<file path="config.mk">
export PLATFORM = asap7
export DESIGN_NAME = evolved_circuit_tester
export DESIGN_NICKNAME = d
export VERILOG_FILES = /design/src/rtl/evolved_circuit_tester_pkg.sv /design/src/rtl/sync_2ff.sv /design/src/rtl/evolved_circuit_tester.sv
export SDC_FILE = /design/constraint.sdc
export NUM_CORES = 1
export LEC_CHECK = 0
export BUFFER_PORTS_ARGS = -buffer_cell BUFx2_ASAP7_75t_R
export CAP_MARGIN = 20
export CORE_MARGIN = 1
export CORE_UTILIZATION = 52
export CORNER = WC
export DETAILED_ROUTE_END_ITERATION = 10
export PLACE_DENSITY = 0.74
export SLEW_MARGIN = 25
export SYNTH_ARGS = -nofsm -noshare
export SYNTH_HDL_FRONTEND = slang
export SYNTH_SLANG_ARGS = --single-unit
</file>
<file path="constraint.sdc">
# times in ps, capacitances in fF
create_clock -name clk -period 680 [get_ports clk]
set_clock_uncertainty 20 [all_clocks]
set_input_delay 204 -clock clk [delete_from_list [all_inputs] [get_ports clk]]
set_output_delay 204 -clock clk [all_outputs]
set_load 3 [all_outputs]
</file>
<file path="src/rtl/evolved_circuit_tester_pkg.sv">
// Shared types and the expected-output function for the evolved-circuit testers.
package evolved_circuit_tester_pkg;

    typedef enum logic [2:0] {
        S_IDLE,
        S_SETTLE,
        S_SAMPLE,
        S_CHECK,
        S_FINISH
    } state_t;

    // Target function: odd parity of the applied vector, optionally inverted (XNOR target).
    function automatic logic expected_bit(input logic [31:0] vec, input logic inv);
        return (^vec) ^ inv;
    endfunction

endpackage

</file>
<file path="src/rtl/sync_2ff.sv">
// Two-flop synchronizer for a single asynchronous level, async active-low reset.
module sync_2ff (
    input  logic clk,
    input  logic rst_n,
    input  logic i_d,
    output logic o_q
);

    logic r_meta;
    logic r_sync;

    always_ff @(posedge clk or negedge rst_n) begin
        if (!rst_n) begin
            r_meta <= 1'b0;
            r_sync <= 1'b0;
        end else begin
            r_meta <= i_d;
            r_sync <= r_meta;
        end
    end

    assign o_q = r_sync;

endmodule

</file>
<file path="src/rtl/evolved_circuit_tester.sv">
// Exhaustive sweep tester: applies every input vector, lets the netlist settle,
// samples its synchronized output several times and records mismatch/instability.
module evolved_circuit_tester
    import evolved_circuit_tester_pkg::*;
#(
    parameter int IN_WIDTH      = 3,
    parameter int SETTLE_CYCLES = 8,
    parameter int SAMPLES       = 4,
    parameter int EXPECT_INV    = 0
) (
    input  logic                     clk,
    input  logic                     rst_n,
    input  logic                     start,
    output logic [IN_WIDTH-1:0]      dut_in,
    input  logic                     dut_out,
    output logic                     busy,
    output logic                     done,
    output logic                     pass,
    output logic [IN_WIDTH:0]        err_count,
    output logic [2**IN_WIDTH-1:0]   fail_mask,
    output logic [2**IN_WIDTH-1:0]   unstable_mask
);

    localparam int NVEC = 2**IN_WIDTH;
    localparam int SW   = $clog2(SETTLE_CYCLES + 1);
    localparam int MW   = $clog2(SAMPLES + 1);

    state_t              r_state,    w_state_nxt;
    logic [IN_WIDTH-1:0] r_dut_in,   w_dut_in_nxt;
    logic [SW-1:0]       r_settle,   w_settle_nxt;
    logic [MW-1:0]       r_samp,     w_samp_nxt;
    logic                r_mism,     w_mism_nxt;
    logic                r_unst,     w_unst_nxt;
    logic                r_first,    w_first_nxt;
    logic                r_pass,     w_pass_nxt;
    logic [IN_WIDTH:0]   r_err,      w_err_nxt;
    logic [NVEC-1:0]     r_fail,     w_fail_nxt;
    logic [NVEC-1:0]     r_umask,    w_umask_nxt;
    logic                w_sync;
    logic                w_exp;

    sync_2ff u_sync (
        .clk   (clk),
        .rst_n (rst_n),
        .i_d   (dut_out),
        .o_q   (w_sync)
    );

    assign w_exp = expected_bit(32'(r_dut_in), EXPECT_INV != 0);

    always_ff @(posedge clk or negedge rst_n) begin
        if (!rst_n) begin
            r_state  <= S_IDLE;
            r_dut_in <= '0;
            r_settle <= '0;
            r_samp   <= '0;
            r_mism   <= 1'b0;
            r_unst   <= 1'b0;
            r_first  <= 1'b0;
            r_pass   <= 1'b0;
            r_err    <= '0;
            r_fail   <= '0;
            r_umask  <= '0;
        end else begin
            r_state  <= w_state_nxt;
            r_dut_in <= w_dut_in_nxt;
            r_settle <= w_settle_nxt;
            r_samp   <= w_samp_nxt;
            r_mism   <= w_mism_nxt;
            r_unst   <= w_unst_nxt;
            r_first  <= w_first_nxt;
            r_pass   <= w_pass_nxt;
            r_err    <= w_err_nxt;
            r_fail   <= w_fail_nxt;
            r_umask  <= w_umask_nxt;
        end
    end

    always_comb begin
        w_state_nxt  = r_state;
        w_dut_in_nxt = r_dut_in;
        w_settle_nxt = r_settle;
        w_samp_nxt   = r_samp;
        w_mism_nxt   = r_mism;
        w_unst_nxt   = r_unst;
        w_first_nxt  = r_first;
        w_pass_nxt   = r_pass;
        w_err_nxt    = r_err;
        w_fail_nxt   = r_fail;
        w_umask_nxt  = r_umask;

        case (r_state)
            S_IDLE: begin
                if (start) begin
                    w_err_nxt    = '0;
                    w_fail_nxt   = '0;
                    w_umask_nxt  = '0;
                    w_pass_nxt   = 1'b0;
                    w_dut_in_nxt = '0;
                    w_settle_nxt = '0;
                    w_samp_nxt   = '0;
                    w_mism_nxt   = 1'b0;
                    w_unst_nxt   = 1'b0;
                    w_state_nxt  = S_SETTLE;
                end
            end
            S_SETTLE: begin
                if (r_settle == SW'(SETTLE_CYCLES - 1)) begin
                    w_samp_nxt  = '0;
                    w_state_nxt = S_SAMPLE;
                end else begin
                    w_settle_nxt = r_settle + SW'(1);
                end
            end
            S_SAMPLE: begin
                w_mism_nxt = r_mism | (w_sync != w_exp);
                // The first sample becomes the reference the rest are compared to.
                if (r_samp == '0) w_first_nxt = w_sync;
                else              w_unst_nxt  = r_unst | (w_sync != r_first);
                if (r_samp == MW'(SAMPLES - 1)) w_state_nxt = S_CHECK;
                else                            w_samp_nxt  = r_samp + MW'(1);
            end
            S_CHECK: begin
                w_fail_nxt[r_dut_in]  = r_mism;
                w_umask_nxt[r_dut_in] = r_unst;
                w_err_nxt             = r_err + {{IN_WIDTH{1'b0}}, r_mism};
                if (r_dut_in == {IN_WIDTH{1'b1}}) begin
                    // Verdict is ready the same cycle done is raised.
                    w_pass_nxt  = (w_fail_nxt == '0) && (w_umask_nxt == '0);
                    w_state_nxt = S_FINISH;
                end else begin
                    w_dut_in_nxt = r_dut_in + IN_WIDTH'(1);
                    w_settle_nxt = '0;
                    w_samp_nxt   = '0;
                    w_mism_nxt   = 1'b0;
                    w_unst_nxt   = 1'b0;
                    w_state_nxt  = S_SETTLE;
                end
            end
            S_FINISH: begin
                w_dut_in_nxt = '0;
                w_state_nxt  = S_IDLE;
            end
            default: w_state_nxt = S_IDLE;
        endcase
    end

    assign dut_in        = r_dut_in;
    assign busy          = (r_state != S_IDLE);
    assign done          = (r_state == S_FINISH);
    assign pass          = r_pass;
    assign err_count     = r_err;
    assign fail_mask     = r_fail;
    assign unstable_mask = r_umask;

endmodule

</file>
==> results by group, run 1 <==
Status
  – Outcome: completed

STA
  – F_max: ~1700 MHz
  – Fin crit period: 604 ps
  – RSZ-0062 raised after global routing: no
  – Crit share post-route: 0.888
  – Setup_tns: 0 ps
  – Slew Limit Fails: 0
  – Final WS setup: 76.2 ps
  – Final Setup Violations: 0
  – Slew Limit Headroom: 0.295
  – Actual slew at the worst max-slew pin: 225 ps
  – Hold Fails Final Rpt: 0
  – Hold slack: 38.7 ps

Job
  – MaxCap Viol Count: 0

Place
  – Port-buffer cells: 29
  – Routability Congestion: 0.517
  – Post-DP Area: 39.2 sq um
  – Post-DP HPWL: 466 um
  – Inst Count DP: 365
  – Placement Setup Slack: roughly 170 ps

Floorplan
  – Core box area: 66.5 sq um
  – Starting Density: 0.535
  – Die X: 10.3 um
  – Die span in y: 10.3 um
  – # rows: 30
  – Top-Level Pins: 30
  – Die area: 106 sq um

Synth
  – Primary FF master, synth: DFFASRHQNx1
  – Netlist cell types: 37
  – Mapped Area: 35.6 sq um
  – Register area share after synthesis: 0.415
  – Syn Inst Count: 256
  – Yosys Warn Count: 1
  – Synthesized flop and latch total: 39
  – Mean post-synth cell area: between 0.1 and 0.15 sq um
  – Async SR Flop Fraction: 1.00

Power
  – VDD IR max: 0.699 mV
  – P_sw: 0.0233 mW
  – P_int: 0.0594 mW
  – Power density over the cells: between 2000 and 2500 nW/um^2
  – Tot Pwr: just over 0.08 mW
  – Switching share of power: 0.280
  – Sequential power share: 0.520
  – Power share of the combinational group: 0.101
  – Clock Power Share: 0.379
  – P_leak: roughly 460 nW

GRT
  – Total gr overflow: 0
  – Total Routing Usage GR: 0.0757
  – Pin count of the biggest net entering global routing: 40
  – Number of global-route vias before repair: 2252
  – First-pass GRT wire length: approximately 1.1 mm

Setup path
  – Crit-path max FO: 17
  – Reg2reg start: dut_in[0]
  – Critical Path RT: ~460 ps
  – Crit path launch type: flip-flop
  – Setup crit start: dut_in[2]
  – Kind of critical path: reg2out
  – CP endpoint kind: output pin
  – Crit path DAT: 380 ps

Drt
  – Wire length on M4: 63 um
  – Vias/cell: 6.64
  – Post-Route WL: 637 um
  – Routed M3 length: 319 um
  – Pre-antenna DRT Iters: 4
  – # DRC: 0
  – M2 wire length: 234 um
  – Post-DR wirelength/cell: 1.70 um
  – Uppermost layer routed: M5
  – Violation count after the first detailed-route iteration: 20
  – Routed via count: 2489
  – Antenna Nets Post-Route: 0

Clocking
  – CTS tree: done
  – Clock Sinks: 39
  – Resized cells post-CTS: 0
  – Clock tree root buffer cell: BUFx2
  – Clock latency on the worst-skew pair: just under 80 ps
  – Post-CTS Setup Inserts: 0
  – Clock transition at the registers of the reported paths: 55 ps
  – CTS H-tree depth: 2
  – Total CTS buffers: 5
  – Clk buf depth: 2
  – CTS Hold Bufs: 0

Hold path
  – Min-delay worst type: reg2reg
  – Hold_sp: u_sync.r_meta

Final layout
  – Utilization after layout: 0.605
  – Final cell count without fillers: 375
  – Share of layout cells above drive strength 1: 0.289
  – Synth-to-layout area growth: 12.9%
  – ANT cells: 0
  – Final Net Count: between 300 and 400
  – Finished Cell Area: about 40 sq um
  – Most frequent cells in the layout: DFFASRHQNx1, TIEHIx1, INVx1
[power by group through the flow]
| stage | logic, mW | registers [mW] | clock network, mW |
|---|---|---|---|
| 2_1_floorplan | 0.00582 | 0.0444 | 0 |
| 3_3_place_gp | 0.00828 | 0.0446 | 0 |
| 3_5_place_dp | 0.00839 | 0.0446 | 0 |
| 4_1_cts | 0.00840 | 0.0433 | 0.0322 |
| 5_1_grt | 0.00890 | 0.0434 | 0.0335 |
| 6_report | 0.00837 | 0.0433 | 0.0315 |
[synth_stat cells (3+ instances only)]
library cell  number  share of area
BUFx6f             6          0.025
OR4x1              3         0.0086
NOR2x1             9          0.022
OA21x2            16          0.046
DFFASRHQNx1       39           0.42
BUFx3              5          0.012
BUFx2              6          0.012
AND3x1             8          0.020
AO32x1             7          0.023
AND4x1            11          0.032
AND2x2             8          0.020
OA211x2            6          0.020
OAI22x1           12          0.049
OAI21x1            8          0.026
NAND2x1           15          0.037
OR3x1              9          0.022
AO21x1            17          0.042
AOI21x1            4          0.013
BUFx4f             3         0.0098
INVx1             38          0.047
[kinds of logic (layout without fill, tap and decap cells)]
group / after synthesis / after routing / synth area share
AO/OA/AOI/OAI: 77 / 77 / 0.254
XOR/XNOR: 4 / 4 / 0.0180
buffers and inverters: 62 / 83 / 0.113
AND/OR/NAND/NOR: 73 / 73 / 0.199
flip-flops: 39 / 39 / 0.415
other: 1 / 39 / 0.00123
[worst max-delay path, cell delays in order (launching register included)]
cell,delay (ps)
DFFASRHQNx1,190
INVx3,56
BUFx2,53
[flip-flops by register name (all words and copies together), names as in the netlist, 3 cells and up]
name and count:
dut_in 3, unstable_mask 8, err_count 4, fail_mask 8, r_state 3, r_samp 3
r_settle 4
[final cells by class]
class	count	area [sq um]
flip-flops and latches	39	14.8
fillers	373	26.3
tie cells	39	1.71
well taps	60	1.75
repair buffers	33	2.51
clock buffers	8	0.787
multi-input cells	154	16.7
inverters	42	1.92
[per-layer routing]
layer | GRT usage | vias up
M1 | - | 954
M2 | 0.172 | 1370
M3 | 0.151 | 139
M4 | 0.0243 | 26
M5 | 0.0226 | 0
M6 | 0 | 0
M7 | 0 | -
[worst paths after layout]
path	to	slack [ps]	cells past startpoint
setup / recovery	dut_in[2]	76	2
hold / removal	u_sync.o_q	39	1
setup reg to reg	r_unst	161	6
hold reg to reg	u_sync.o_q	39	1
max in group asynchronous	r_settle[2]	467	1
min in group asynchronous	err_count[1]	122	1
No activity file was read; power rests on OpenSTA's default activity.
==> run 2: changes to the inputs <==
PLACE_DENSITY = 0.8   (was 0.74)
==> results by group, run 2 (synthesis gave the netlist of run 1 again) <==
Status
  – Outcome: completed

Hold path
  – Hold path cells: 1 (unchanged)
  – Hold Path End: u_sync.o_q
  – Hold_sp: u_sync.r_meta
  – Min-delay worst type: reg2reg

Power
  – VDD IR max: 0.735 mV (+5.2%)
  – P_leak: 460 nW (-0.48%)
  – Sequential power share: 0.521 (about the same)
  – P_int: 0.0594 mW (about the same)
  – Tot Pwr: 0.0831 mW (-0.10%)
  – Clock Power Share: 0.379 (about the same)
  – Power density over the cells: 2070 nW/um^2 (about the same)
  – Switching share of power: 0.279 (-0.000827)
  – P_sw: 0.0232 mW (-0.40%)
  – Power share of the combinational group: 0.101 (about the same)

Clocking
  – CTS tree: done
  – CTS H-tree depth: 2 (unchanged)
  – CTS Hold Bufs: 0 (unchanged)
  – Resized cells post-CTS: 0 (unchanged)
  – Clk buf depth: 2 (unchanged)
  – Clock transition at the registers of the reported paths: 55 ps (about the same)
  – Total CTS buffers: 5 (unchanged)
  – Post-CTS Setup Inserts: 0 (unchanged)
  – Clock latency on the worst-skew pair: 79 ps (about the same)
  – Clock tree root buffer cell: BUFx2
  – Clock Sinks: 39 (unchanged)

Drt
  – Pre-antenna DRT Iters: 4 (unchanged)
  – Antenna Nets Post-Route: 0 (unchanged)
  – Violation count after the first detailed-route iteration: 46 (+130%)
  – Post-DR wirelength/cell: 1.65 um (-3.1%)
  – # DRC: 0 (unchanged)
  – Vias/cell: 6.70 (+0.92%)
  – Routed via count: 2512 (+0.92%)
  – Post-Route WL: 617 um (-3.1%)

Final layout
  – Fillers: 371 (-0.54%)
  – Final cell count without fillers: 375 (unchanged)
  – Footprint of the multi-input gates: 16.7 sq um (unchanged)
  – Synth-to-layout area growth: 12.8%
  – Share of layout cells above drive strength 1: 0.289 (unchanged)
  – Most frequent cells in the layout: DFFASRHQNx1, TIEHIx1, INVx1
  – FF/Latch Area: 14.8 sq um (unchanged)
  – ANT cells: 0 (unchanged)
  – Final Net Count: 318 (unchanged)

STA
  – RSZ-0062 raised after global routing: no
  – Hold Fails Final Rpt: 0 (unchanged)
  – Crit share post-route: 0.882 (-0.00562)
  – Slew Limit Fails: 0 (unchanged)
  – F_max: 1670 MHz (+0.64%)
  – Final Setup Violations: 0 (unchanged)
  – Slew Limit Headroom: 0.307 (+0.0115)
  – Hold slack: 47.1 ps (+8.42 ps)
  – Fin crit period: 600 ps (-3.82 ps)
  – Setup_tns: 0 ps (unchanged)
  – Actual slew at the worst max-slew pin: 222 ps (-3.68 ps)

Setup path
  – Reg2reg start: dut_in[0]
  – Worst reg2reg path depth: 6 (unchanged)
  – FF-to-FF End: pass
  – R2R Setup Slk: 181 ps (+21 ps)
  – Crit path launch type: flip-flop
  – Critical Path RT: 456 ps (about the same)
  – Crit-path max FO: 17 (unchanged)
  – Kind of critical path: reg2out
  – Crit path DAT: 376 ps (-4 ps)
  – CP endpoint kind: output pin

Floorplan
  – Die X: 10.3 um (unchanged)
  – Core box area: 66.5 sq um (unchanged)
  – Die area: 106 sq um (unchanged)
  – Die span in y: 10.3 um (unchanged)
  – Starting Density: 0.535 (unchanged)
  – # rows: 30 (unchanged)
  – Top-Level Pins: 30 (unchanged)

GRT
  – Total gr overflow: 0 (unchanged)
  – Total Routing Usage GR: 0.0724 (-0.00327)
  – First-pass GRT wire length: 1.02 mm (-3.7%)
  – Number of global-route vias before repair: 2209 (-1.9%)
  – Pin count of the biggest net entering global routing: 40 (unchanged)

Place
  – Post-DP HPWL: 455 um (-2.4%)
  – Inst Count DP: 365 (unchanged)
  – Port-buffer cells: 29 (unchanged)
  – Routability Congestion: 0.547 (+5.8%)

Job
  – MaxCap Viol Count: 0 (unchanged)
-- run 2: changes by cell type in the layout (fill, tap and decap cells not counted) --
| cell | change |
|---|---|
| BUFx4f | -2 |
| BUFx3 | +2 |
-- run 2: worst max path at each step --
| stage | start | endpoint | slack, ps | cells after the start |
|---|---|---|---|---|
| after floorplan | start | err_count[1] | 234 | 6 |
| after global placement | start | err_count[0] | 176 | 5 |
| after detailed placement | dut_in[1] | dut_in[1] | 172 | 2 |
| after CTS | dut_in[1] | dut_in[1] | 73 | 2 |
| after global routing | dut_in[2] | dut_in[2] | 70 | 2 |
| final | dut_in[2] | dut_in[2] | 80 | 2 |
-- run 2: final cells by class --
type                       instances  area share
inverter                          42      0.0479
timing repair buffer              33      0.0610
sequential                        39       0.368
clock buffer                       8      0.0196
tie                               39      0.0425
tap                               60      0.0436
multi-input combinational        154       0.417
-- run 2: worst max-delay path, stage by stage, from the launching register on --
cell and delay [ps]:
DFFASRHQNx1 188, INVx3 53, BUFx2 52
-- run 2: stage by stage --
| stage | setup WS [ps] | area (sq um) | util |
|---|---|---|---|
| finish | 80.0 | 40.1 | 0.604 |
| CTS | 73.1 | 40.0 | 0.601 |
| detailed placement | 172 | 39.2 | 0.589 |
| global placement | 176 | 39.2 | 0.589 |
| floorplan | 234 | 37.3 | - |
| global route | 70.1 | 40.1 | 0.604 |
-- run 2: power by group through the flow --
stage / clock (mW) / combinational (mW) / sequential, mW
floorplan: 0 / 0.00582 / 0.0444
global placement: 0 / 0.00831 / 0.0446
detailed placement: 0 / 0.00841 / 0.0446
CTS: 0.0320 / 0.00843 / 0.0432
global route: 0.0332 / 0.00895 / 0.0434
finish: 0.0315 / 0.00838 / 0.0432
-- run 2: metal layers --
| layer | wire, um | GRT usage | part of all wire | vias to the layer above |
|---|---|---|---|---|
| M7 | 0 | 0 | 0 | - |
| M6 | 0 | 0 | 0 | 0 |
| M5 | 15 | 0.0183 | 0.024 | 0 |
| M4 | 57 | 0.0232 | 0.092 | 21 |
| M3 | 316 | 0.152 | 0.51 | 154 |
| M2 | 228 | 0.158 | 0.37 | 1383 |
| M1 | - | - | - | 954 |
